===== src/rtl/tdm_demux.sv =====
// Receive side of a 4:1 TDM link: slot counter, frame-lock FSM with flywheel,
// and atomic per-frame channel outputs. Optional parity check: TDM_DEMUX_PARITY_EN.
//
// state | meaning
// HUNT  | waiting for FSYNC; samples discarded, SLOT held at 0
// LOCK  | framed; each valid sample goes to shadow[SLOT], slot 3 completes a frame
module tdm_demux #(
    parameter int W          = 8,
    parameter int MISS_LIMIT = 2
) (
    input  logic         CLK,
    input  logic         RST_N,
    input  logic [W-1:0] DIN,
    input  logic         DIN_VALID,
    input  logic         FSYNC,
`ifdef TDM_DEMUX_PARITY_EN
    input  logic         DIN_PAR,
    output logic         PAR_ERR,
`endif
    output logic [W-1:0] Y0,
    output logic [W-1:0] Y1,
    output logic [W-1:0] Y2,
    output logic [W-1:0] Y3,
    output logic         Y_VALID,
    output logic         LOCKED,
    output logic [1:0]   SLOT,
    output logic         FRAME_ERR
);

    typedef enum logic {HUNT = 1'b0, LOCK = 1'b1} state_t;

    localparam logic [2:0] MISS_MAX = 3'(MISS_LIMIT);

    state_t       state_q, state_d;
    logic [1:0]   slot_q, slot_d;
    logic [2:0]   miss_q, miss_d;
    logic [2:0]   miss_inc;
    logic [W-1:0] sh0_q, sh0_d, sh1_q, sh1_d, sh2_q, sh2_d;
    logic [W-1:0] y0_d, y1_d, y2_d, y3_d;
    logic         y_valid_d, frame_err_d;
    logic         complete;
    logic         frame_bad;

    assign miss_inc = miss_q + 3'd1;
    assign complete = DIN_VALID && (state_q == LOCK) && (slot_q == 2'd3) && !FSYNC;

    always_ff @(posedge CLK) begin
        if (!RST_N) begin
            state_q   <= HUNT;
            slot_q    <= 2'd0;
            miss_q    <= 3'd0;
            sh0_q     <= '0;
            sh1_q     <= '0;
            sh2_q     <= '0;
            Y0        <= '0;
            Y1        <= '0;
            Y2        <= '0;
            Y3        <= '0;
            Y_VALID   <= 1'b0;
            FRAME_ERR <= 1'b0;
        end else begin
            state_q   <= state_d;
            slot_q    <= slot_d;
            miss_q    <= miss_d;
            sh0_q     <= sh0_d;
            sh1_q     <= sh1_d;
            sh2_q     <= sh2_d;
            Y0        <= y0_d;
            Y1        <= y1_d;
            Y2        <= y2_d;
            Y3        <= y3_d;
            Y_VALID   <= y_valid_d;
            FRAME_ERR <= frame_err_d;
        end
    end

    always_comb begin
        state_d     = state_q;
        slot_d      = slot_q;
        miss_d      = miss_q;
        sh0_d       = sh0_q;
        sh1_d       = sh1_q;
        sh2_d       = sh2_q;
        y0_d        = Y0;
        y1_d        = Y1;
        y2_d        = Y2;
        y3_d        = Y3;
        y_valid_d   = 1'b0;
        frame_err_d = 1'b0;
        if (DIN_VALID) begin
            if (state_q == HUNT) begin
                if (FSYNC) begin
                    sh0_d   = DIN;
                    slot_d  = 2'd1;
                    miss_d  = 3'd0;
                    state_d = LOCK;
                end
            end else if (slot_q == 2'd0) begin
                if (!FSYNC && miss_inc == MISS_MAX) begin
                    // Too many missing syncs: drop this sample and re-hunt.
                    state_d = HUNT;
                    slot_d  = 2'd0;
                    miss_d  = 3'd0;
                end else begin
                    sh0_d  = DIN;
                    slot_d = 2'd1;
                    miss_d = FSYNC ? 3'd0 : miss_inc;
                end
            end else if (FSYNC) begin
                frame_err_d = 1'b1;
                sh0_d       = DIN;
                slot_d      = 2'd1;
                miss_d      = 3'd0;
            end else begin
                slot_d = slot_q + 2'd1;
                if (slot_q == 2'd1) sh1_d = DIN;
                if (slot_q == 2'd2) sh2_d = DIN;
                if (complete && !frame_bad) begin
                    y0_d      = sh0_q;
                    y1_d      = sh1_q;
                    y2_d      = sh2_q;
                    y3_d      = DIN;
                    y_valid_d = 1'b1;
                end
            end
        end
    end

    assign LOCKED = (state_q == LOCK);
    assign SLOT   = slot_q;

`ifdef TDM_DEMUX_PARITY_EN
    logic sample_bad;
    logic par_flag_q, par_flag_d;

    assign sample_bad = (^DIN) ^ DIN_PAR;
    assign frame_bad  = par_flag_q | sample_bad;

    // Slot 0 starts a new frame's flag; slots 1..2 accumulate; anything else clears.
    always_comb begin
        par_flag_d = par_flag_q;
        if (DIN_VALID) begin
            if (slot_d == 2'd1)
                par_flag_d = sample_bad;
            else if (state_d == LOCK && slot_d != 2'd0)
                par_flag_d = par_flag_q | sample_bad;
            else
                par_flag_d = 1'b0;
        end
    end

    always_ff @(posedge CLK) begin
        if (!RST_N) begin
            par_flag_q <= 1'b0;
            PAR_ERR    <= 1'b0;
        end else begin
            par_flag_q <= par_flag_d;
            PAR_ERR    <= complete & frame_bad;
        end
    end
`else
    assign frame_bad = 1'b0;
`endif

endmodule


===== config.mk =====
export PLATFORM = asap7
export DESIGN_NAME = tdm_demux
export DESIGN_NICKNAME = d
export VERILOG_FILES = /design/src/rtl/tdm_demux.sv
export SDC_FILE = /design/constraint.sdc
export NUM_CORES = 1
export LEC_CHECK = 0
export ABC_CLOCK_PERIOD_IN_PS = 475
export BUFFER_PORTS_ARGS = -buffer_cell BUFx2_ASAP7_75t_R
export CAP_MARGIN = 20
export CORE_MARGIN = 0.5
export CORE_UTILIZATION = 57
export CORNER = WC
export CTS_CLUSTER_SIZE = 28
export DETAILED_ROUTE_END_ITERATION = 8
export PLACE_DENSITY_LB_ADDON = 0.05
export SYNTH_ARGS = -nofsm -noshare
export SYNTH_HDL_FRONTEND = slang
export SYNTH_SLANG_ARGS = --single-unit

===== constraint.sdc =====
# times in ps, capacitances in fF
create_clock -name CLK -period 475 [get_ports CLK]
set_clock_uncertainty 15 [all_clocks]
set_input_delay 47.5 -clock CLK [delete_from_list [all_inputs] [get_ports CLK]]
set_output_delay 47.5 -clock CLK [all_outputs]
set_load 10 [all_outputs]

==> metrics.yaml, run 1 <==
sta:
  period_needed_ps: 434
  max_slew_margin: 0.466
  rsz0062_at_grt: "no"
  hold_violations: 0
  worst_pin_slew_ps: 171
  tns_ps: 0
  period_share: 0.913
  slew_violations: 0
  fmax_mhz: 2310
  finalSetupViolations: 0
placement:
  gp_congestion: 0.519
  dp.final_hpwl_um: 446
  dp_cells: 383
  portBuffers: 48
layout:
  syn_to_final_growth_pct: 4.58
  finalNonFillerCells: 409
  utilization: 0.607
  n_antenna_cell: 0
  nets: 353
  drive_above_1_share: 0.467
route:
  first_iter_violations: 76
  drc_errors: 0
  wl_m2_um: 285
  post_drt_via_cell_ratio: 6.62
  dr.pass1.iters: 3
  routed_wl_um: 685
  drtAntennaViolNets: 0
  wl_m3_um: 317
  vias: 2706
  routedWlPerCell_um: 1.67
  route.m4.wl_um: 53
setup_path:
  endpoint_kind: "flip-flop"
  required_ps: 547
  worstPathMaxFanout: 14
  crit_path_frequent_cell: "OR3x1"
  critPathTopFamily: "simple AND/OR/NAND/NOR gates"
  path_cells: "OR3x1 -> OR3x1 -> OR2x2 -> OA211x2"
  path_buf_inv: 0
  arrival_ps: 506
  critPathSlowestCell: "DFFHQNx1"
  cp-start-kind: "flip-flop"
  critPathKind: "flip-flop to flip-flop"
  cp_slowest_stage_delay_ps: 130
clock_network:
  clk_path_buf_depth: 2
  hold_buffers: 8
  htreeDepth: 3
  cts_resized: 0
  cts_made_buffers: 9
  post_cts.repair.setup_buffers: 0
  clkLatencyLatePin_ps: 93
  clk_pin_slew_ps: 51
  clock_sinks: 64
  root_buffer: "BUFx2"
  cts_tree: "built"
grt:
  grt-ovfl-total: 0
  grt_pass1_wl_um: 1090
  track_usage: 0.0901
  grt_max_degree: 42
  grt_pass1_vias: 2423
logic_synthesis:
  synth_flop_cell: "DFFHQNx1"
  yosys_register_bits: 64
  yosys-top-cells-count: "DFFHQNx1 (64), BUFx2 (55), OA211x2 (49)"
  async_reset_ff_frac: 0
  synth_area_leader_cell: "DFFHQNx1"
  avgSynthCellArea_um2: 0.129
  synth_cell_types: 29
  seq_area_frac_synth: 0.428
  syn_inst: 338
  syn-cell-area_um2: 43.6
  synth_nets: 350
  yosysWarnings: 1
  synth.top_cell.area_share: 0.428
  ys_top_cells_by_area: "DFFHQNx1 (43%), OA211x2 (13%), BUFx2 (9.2%), NAND2x1 (8.4%), INVx1 (4.8%)"
  yosysMostFrequentCell: "DFFHQNx1"
floorplanning:
  die_h_um: 9.74
  io_pins: 49
  core_um2: 75.1
  die_w_um: 9.74
  start_util: 0.580
  dieArea_um2: 94.9
  rows: 32
pwr:
  power_leakage_nw: 605
  finalPower_w: 0.000222
  p_per_area_nw_per_um2: 4860
  ir_drop_uv: 1440
hold_path:
  min_path_type: "input pin to flip-flop"
outcome:
  status: "finished, final reports clean"
job:
  cap_violations: 0
-- where the power goes --
part	switching [W]	leakage [nW]	internal (W)
clock	0.0000426	21.0	0.0000332
combinational	0.00000970	420	0.00000674
sequential	0.00000168	163	0.000127
-- kinds of logic after synthesis --
group	after synthesis	share of synthesized area
AO/OA/AOI/OAI	79	0.233
AND/OR/NAND/NOR	71	0.147
flip-flops	64	0.428
buffers and inverters	124	0.192
-- layout make-up --
class	count	area, um2
Timing Repair Buffer	65	4.83
Tap cell	64	1.87
Clock buffer	13	1.21
Sequential cell	64	18.7
Fill cell	436	29.5
Inverter	51	2.30
Clock inverter	2	0.146
Multi-Input combinational cell	150	16.6
-- final timing paths --
check,startpoint,cells after the start,to,slack (ps)
setup / recovery,LOCKED,4,Y3[4],41
hold / removal,DIN[7],3,sh1_q[7],16
setup reg to reg,LOCKED,4,Y3[4],41
hold reg to reg,Y3[2],2,Y3[2],98
-- registers in the layout, summed over array words and instances (netlist names), 2 cells and up --
name / flops
sh1_q: 8
sh0_q: 8
sh2_q: 8
Y3: 8
Y1: 8
Y0: 8
Y2: 8
miss_q: 3
SLOT: 2
-- metrics by stage --
stage | area (um2) | worst slack, ps | hold slack (ps)
2_1_floorplan | 43.6 | 62.7 | 72.3
3_3_place_gp | 43.4 | 57.3 | 98.5
3_5_place_dp | 43.4 | 55.4 | 98.7
4_1_cts | 45.4 | 44.5 | 0.0889
5_1_grt | 45.6 | 32.0 | 9.10
6_report | 45.6 | 41.2 | 16.0
-- worst register-to-register path, stage delays in order, from the launching register on --
cell	delay [ps]
DFFHQNx1	130
OR3x1	66
OR3x1	103
OR2x2	61
OA211x2	53
-- metal layers --
metal  GRT usage  part of all wire  vias to the layer above
M7             0                 0                        -
M6             0                 0                        0
M5        0.0435             0.041                        0
M4        0.0262             0.077                       40
M3         0.162              0.46                      135
M2         0.212              0.42                     1460
M1             -                 -                     1071
-- placed cells by master (no fill, tap or decap) --
cell      Yosys  routed
AND2x2        6       6
AND3x1        2       2
AND4x1        3       3
AND5x1        2       2
AO211x2       1       1
AO21x1       10      10
AO221x1       1       1
AO32x1        1       1
AOI21x1       3       3
AOI221x1      1       1
BUFx10        0       2
BUFx2        55      74
BUFx5         0       2
DFFHQNx1     64      64
INVx1        48      48
INVx2         2       2
INVx3         0       2
INVx4         1       1
NAND2x1      42      42
NOR2x1        1       1
NOR3x1        1       1
OA211x2      49      49
OA21x2        3       3
OA221x2       8       8
OA31x2        1       1
OAI21x1       1       1
OR2x2        10      10
OR3x1         3       3
OR5x1         1       1
(Power assumes the default switching activity.)
==> run 2, diff against run 1 <==
ABC_AREA = 1   (was default)
==> run 2 against run 1 <==
Compared with the run above: worst hold slack worse by 9.3 ps; first-iteration DRC count down 16%; synthesized cell count down 3.6%; cell area up 12%; clock power up 26%; setup slack better by 22 ps; global-route usage up 0.11 points; via count unchanged; critical path type unchanged; critical endpoint is now Y1[5]; largest cell class is now multi-input gates.
==> metrics.yaml, run 2 <==
outcome:
  status: "finished, final reports clean"  # unchanged
sta:
  max_slew_margin: 0.362  # was 0.466
  fmax_mhz: 2430  # was 2310 MHz
  finalSetupViolations: 0  # unchanged
  tns_ps: 0  # unchanged
  rsz0062_at_grt: "no"  # unchanged
  layout_setup_ws_ps: 63.5  # was 41.2 ps
  slew_violations: 0  # unchanged
  period_share: 0.866  # was 0.913
  worst_pin_slew_ps: 204  # was 171 ps
  hold_violations: 0  # unchanged
  period_needed_ps: 412  # was 434 ps
  finalHoldWorstSlack_ps: 6.69  # was 16.0 ps
placement:
  pre_cts_slack_ps: 72.0  # was 55.4 ps
  dp_cells: 429  # was 383
  dpl_cell_area_um2: 48.1  # was 43.4 um2
  gp_congestion: 0.525  # was 0.519
  dp.final_hpwl_um: 477  # was 446 um
  portBuffers: 48  # unchanged
pwr:
  p_switching_w: 0.0000608  # was 0.0000540 W
  ir_drop_uv: 1660  # was 1440 uV
  power_leakage_nw: 651  # was 605 nW
  intPower_w: 0.000189  # was 0.000167 W
  sw_frac_of_total: 0.243  # was 0.244
  p_per_area_nw_per_um2: 4890  # was 4860 nW/um2
  power_frac_comb: 0.106  # was 0.076
  clockPowerShare: 0.382  # was 0.342
  seqPwrFrac: 0.511  # was 0.582
route:
  routed_wl_um: 651  # was 685 um
  post_drt_via_cell_ratio: 5.87  # was 6.62
  drc_errors: 0  # unchanged
  drtAntennaViolNets: 0  # unchanged
  dr.pass1.iters: 2  # was 3
  first_iter_violations: 64  # was 76
  routedWlPerCell_um: 1.41  # was 1.67 um
  vias: 2706  # unchanged
logic_synthesis:
  synth.top_cell.area_share: 0.421  # was 0.428
  yosysWarnings: 1  # unchanged
  syn-cell-area_um2: 44.3  # was 43.6 um2
  yosys-top-cells-count: "DFFHQNx1 (64), INVx1 (63), OAI21x1 (59)"  # was DFFHQNx1 (64), BUFx2 (55), OA211x2 (49)
  synth_flop_cell: "DFFHQNx1"  # unchanged
  ys_top_cells_by_area: "DFFHQNx1 (42%), OAI21x1 (16%), AOI21x1 (14%), INVx1 (6.2%), NAND3x1 (4.3%)"  # was DFFHQNx1 (43%), OA211x2 (13%), BUFx2 (9.2%), NAND2x1 (8.4%), INVx1 (4.8%)
  yosys_register_bits: 64  # unchanged
  synth_area_leader_cell: "DFFHQNx1"  # unchanged
  syn_inst: 326  # was 338
  avgSynthCellArea_um2: 0.136  # was 0.129 um2
  yosysMostFrequentCell: "DFFHQNx1"  # unchanged
  seq_area_frac_synth: 0.421  # was 0.428
  async_reset_ff_frac: 0  # unchanged
  synth_cell_types: 27  # was 29
  synth_nets: 338  # was 350
floorplanning:
  die_w_um: 9.82  # was 9.74 um
  die_h_um: 9.82  # was 9.74 um
  rows: 32  # unchanged
  core_um2: 75.6  # was 75.1 um2
  start_util: 0.587  # was 0.580
  io_pins: 49  # unchanged
  dieArea_um2: 96.4  # was 94.9 um2
grt:
  grt-ovfl-total: 0  # unchanged
  grt_max_degree: 46  # was 42
  track_usage: 0.0912  # was 0.0901
  grt_pass1_vias: 2596  # was 2423
  grt_pass1_wl_um: 1130  # was 1090 um
setup_path:
  timing.rr.start: "SLOT[0]"  # was LOCKED
  critPathKind: "flip-flop to flip-flop"  # unchanged
  r2r_slack_ps: 63  # was 41 ps
  cp-start-kind: "flip-flop"  # unchanged
  arrival_ps: 467  # was 506 ps
  r2r_cells: 6  # was 4
  rr_endpoint: "Y1[5]"  # was Y3[4]
  worstPathMaxFanout: 22  # was 14
  endpoint_kind: "flip-flop"  # unchanged
  required_ps: 531  # was 547 ps
layout:
  finalInstanceArea_um2: 51.1  # was 45.6 um2
  final_common_cell: "BUFx2"  # unchanged
  finalNonFillerCells: 461  # was 409
  fillers: 450  # was 436
  layout_common_cells: "BUFx2 (79), DFFHQNx1 (64), INVx1 (63)"  # was BUFx2 (74), DFFHQNx1 (64), OA211x2 (49)
  syn_to_final_growth_pct: 15.4  # was 4.58%
  drive_above_1_share: 0.285  # was 0.467
  nets: 404  # was 353
  n_antenna_cell: 0  # unchanged
clock_network:
  clkLatencyLatePin_ps: 93  # about the same
  cts_made_buffers: 9  # unchanged
  root_buffer: "BUFx2"  # unchanged
  clock_sinks: 64  # unchanged
  htreeDepth: 3  # unchanged
  clk_pin_slew_ps: 51  # about the same
  clk_path_buf_depth: 2  # unchanged
  cts_tree: "built"  # unchanged
  cts_resized: 0  # unchanged
hold_path:
  min_path_cells: 4  # was 3
  min_from: "DIN[4]"  # was DIN[7]
  holdPathEnd: "Y3[4]"  # was sh1_q[7]
  min_path_type: "input pin to flip-flop"  # unchanged
job:
  cap_violations: 0  # unchanged
-- run 2: cell types whose count changed after synthesis, sizes merged, moves of 19 or more --
| cell | before | now |
|---|---|---|
| AOI21 | 3 | 53 |
| OAI21 | 1 | 59 |
| INV | 51 | 70 |
| NOR2 | 1 | 20 |
| OA211 | 49 | 0 |
| BUF | 73 | 17 |
| NAND2 | 42 | 11 |
-- run 2: worst max path at each step --
| stage | from | end | slack, ps | cells past startpoint |
|---|---|---|---|---|
| 2_1_floorplan | SLOT[0] | sh2_q[7] | 96 | 6 |
| 3_3_place_gp | SLOT[0] | Y1[3] | 81 | 6 |
| 3_5_place_dp | SLOT[0] | Y2[7] | 72 | 6 |
| 4_1_cts | SLOT[0] | Y2[7] | 65 | 6 |
| 5_1_grt | SLOT[0] | miss_q[1] | 49 | 6 |
| 6_report | SLOT[0] | Y1[5] | 63 | 6 |
-- run 2: power groups by stage --
stage               clock network, W  logic (W)  registers (W)
floorplan                          0  0.0000203       0.000133
global placement                   0  0.0000249       0.000133
detailed placement                 0  0.0000250       0.000133
CTS                        0.0000966  0.0000265       0.000128
global route                0.000101  0.0000280       0.000128
finish                     0.0000956  0.0000265       0.000128
-- run 2: kinds of logic (layout without fill, tap and decap cells) --
kind of cell | Yosys count | count (layout) | share of synthesized area
DFF | 64 | 64 | 0.421
and+or+nand+nor | 59 | 59 | 0.146
buffers and inverters | 87 | 158 | 0.127
AOI/OAI and AO/OA | 116 | 116 | 0.306
-- run 2: final cells by class --
cell class              instances  area [um2]  share of cell area
inverters                      70        3.22              0.0630
repair buffers                 72        5.53               0.108
flip-flops and latches         64        18.7               0.365
well taps                      64        1.87              0.0365
multi-input cells             175        20.0               0.392
clock buffers                  16        1.84              0.0359
-- run 2: worst max-delay path: stages (launching register included) --
cell and delay [ps]:
DFFHQNx1 121, INVx3 29, AND3x1 37, NAND2x2 61, BUFx6f 69, OAI21x1 25
AOI21x1 25
-- run 2: routing by layer --
metal / track usage / routed length, um
M7: 0 / 0
M6: 0 / 0
M5: 0.0381 / 25
M4: 0.0284 / 48
M3: 0.165 / 303
M2: 0.218 / 273
-- run 2: what timing repair did --
item / in CTS / in global routing
hold endpoints to repair: 39 / 1
setup buffers: 0 / 0
hold buffers: 15 / 1
-- run 2: metrics by stage --
step	util	power, W
2_1_floorplan	-	0.000154
3_3_place_gp	0.637	0.000158
3_5_place_dp	0.637	0.000158
4_1_cts	0.676	0.000251
5_1_grt	0.677	0.000256
6_report	0.677	0.000250
==> run 3, diff against run 2 <==
CORE_MARGIN = 1.2   (was 0.5)
==> run 3 against run 2 <==
Compared with the run above: total power down 9.2%; flip-flop and latch count is the same; core utilization decreased by 0.58 points; cell area shrank 0.86%; first-iteration DRC count up 42%; sequential share of layout area is 0.31 points higher; critical path type unchanged; largest power group unchanged.
==> metrics.yaml, run 3 (synthesis results as in run 2) <==
grt:
  grt-ovfl-total: 0  # unchanged
  grt_pass1_wl_um: 1160  # was 1130 um
  track_usage: 0.0716  # was 0.0912
  grt_pass1_vias: 2634  # was 2596
  grt_max_degree: 36  # was 46
route:
  first_iter_violations: 91  # was 64
  routed_wl_um: 685  # was 651 um
  routedWlPerCell_um: 1.48  # was 1.41 um
  vias: 2794  # was 2706
  route.m4.wl_um: 66  # was 48 um
  dr.pass1.iters: 2  # unchanged
  post_drt_via_cell_ratio: 6.05  # was 5.87
  wl_m3_um: 304  # was 303 um
  drc_errors: 0  # unchanged
  wl_m2_um: 285  # was 273 um
  drtAntennaViolNets: 0  # unchanged
clock_network:
  root_buffer: "BUFx2"  # unchanged
  post_cts.repair.setup_buffers: 0  # unchanged
  clk_path_buf_depth: 2  # unchanged
  cts_tree: "built"  # unchanged
  clk_pin_slew_ps: 52  # was 51 ps
  clock_sinks: 64  # unchanged
  cts_made_buffers: 9  # unchanged
  htreeDepth: 3  # unchanged
  clkLatencyLatePin_ps: 96  # was 93 ps
setup_path:
  cp-start-kind: "flip-flop"  # unchanged
  critPathKind: "flip-flop to flip-flop"  # unchanged
  required_ps: 530  # was 531 ps
  endpoint_kind: "flip-flop"  # unchanged
  arrival_ps: 468  # was 467 ps
  worstPathMaxFanout: 15  # was 22
layout:
  layout_common_cells: "BUFx2 (75), DFFHQNx1 (64), INVx1 (63)"  # was BUFx2 (79), DFFHQNx1 (64), INVx1 (63)
  drive_above_1_share: 0.286  # was 0.285
  fillers: 419  # was 450
  syn_to_final_growth_pct: 14.4  # was 15.4%
  multi_input_area_um2: 20.0  # unchanged
  n_antenna_cell: 0  # unchanged
  seq_area_um2: 18.7  # unchanged
  final_common_cell: "BUFx2"  # unchanged
  nets: 405  # was 404
sta:
  max_slew_margin: 0.501  # was 0.362
  slew_violations: 0  # unchanged
  tns_ps: 0  # unchanged
  finalHoldWorstSlack_ps: 7.47  # was 6.69 ps
  fmax_mhz: 2420  # was 2430 MHz
  layout_setup_ws_ps: 61.7  # was 63.5 ps
  period_share: 0.870  # was 0.866
  hold_violations: 0  # unchanged
  finalSetupViolations: 0  # unchanged
  rsz0062_at_grt: "no"  # unchanged
  period_needed_ps: 413  # was 412 ps
  worst_pin_slew_ps: 160  # was 204 ps
pwr:
  sw_frac_of_total: 0.282  # was 0.243
  power_frac_comb: 0.116  # was 0.106
  intPower_w: 0.000162  # was 0.000189 W
  p_switching_w: 0.0000640  # was 0.0000608 W
  power_leakage_nw: 639  # was 651 nW
  ir_drop_uv: 1390  # was 1660 uV
  p_per_area_nw_per_um2: 4480  # was 4890 nW/um2
  seqPwrFrac: 0.563  # was 0.511
  clockPowerShare: 0.321  # was 0.382
floorplanning:
  start_util: 0.587  # unchanged
  rows: 32  # unchanged
  core_um2: 75.6  # unchanged
  io_pins: 49  # unchanged
  die_w_um: 11.2  # was 9.82 um
  dieArea_um2: 126  # was 96.4 um2
  die_h_um: 11.2  # was 9.82 um
hold_path:
  min_path_type: "input pin to flip-flop"  # unchanged
placement:
  portBuffers: 48  # unchanged
  dp.final_hpwl_um: 503  # was 477 um
  pre_cts_slack_ps: 71.5  # was 72.0 ps
  gp_congestion: 0.521  # was 0.525
job:
  cap_violations: 0  # unchanged
outcome:
  status: "finished, final reports clean"  # unchanged
[run 3: layout make-up]
class                           instances  share of cell area
Tap cell                               64              0.0368
Multi-Input combinational cell        175               0.395
Timing Repair Buffer                   73               0.110
Inverter                               70              0.0635
Clock buffer                           12              0.0198
Clock inverter                          4             0.00633
Sequential cell                        64               0.368
[run 3: layer usage]
metal / part of all wire / track usage
M2: 0.42 / 0.167
M3: 0.44 / 0.126
M4: 0.096 / 0.0315
M5: 0.041 / 0.0279
M6: 0 / 0
M7: 0 / 0
[run 3: final timing paths]
| kind | from | endpoint | slack (ps) | depth (start not counted) |
|---|---|---|---|---|
| worst max-delay path | SLOT[0] | Y0[7] | 62 | 6 |
| worst min-delay path | DIN[7] | Y3[7] | 7 | 4 |
| worst max register to register | SLOT[0] | Y0[7] | 62 | 6 |
| worst min register to register | Y0[6] | Y0[6] | 62 | 1 |
[run 3: repair_timing]
item | 4_1_cts | 5_1_grt
hold buffers | 13 | 4
resized for setup | 0 | 0
hold endpoints to repair | 45 | 5
[run 3: power by group through the flow]
stage | clock (W) | combinational [W] | sequential, W
final | 0.0000729 | 0.0000264 | 0.000128
after global routing | 0.0000785 | 0.0000279 | 0.000128
after CTS | 0.0000737 | 0.0000261 | 0.000128
after detailed placement | 0 | 0.0000248 | 0.000133
after global placement | 0 | 0.0000247 | 0.000133
after floorplan | 0 | 0.0000203 | 0.000133
[run 3: worst max-delay path, cell delays in order (launching register included)]
cell      delay (ps)
DFFHQNx1         122
INVx3             29
AND3x1            37
NAND2x2           64
BUFx3             70
OAI21x1           23
AOI21x1           23
[run 3: through the flow]
step	std cells	total power (W)	util	instance area, um2
after floorplan	326	0.000154	-	44.3
after global placement	429	0.000158	0.637	48.1
after detailed placement	429	0.000158	0.637	48.1
after CTS	458	0.000228	0.667	50.4
after global routing	462	0.000234	0.671	50.7
final	462	0.000227	0.671	50.7
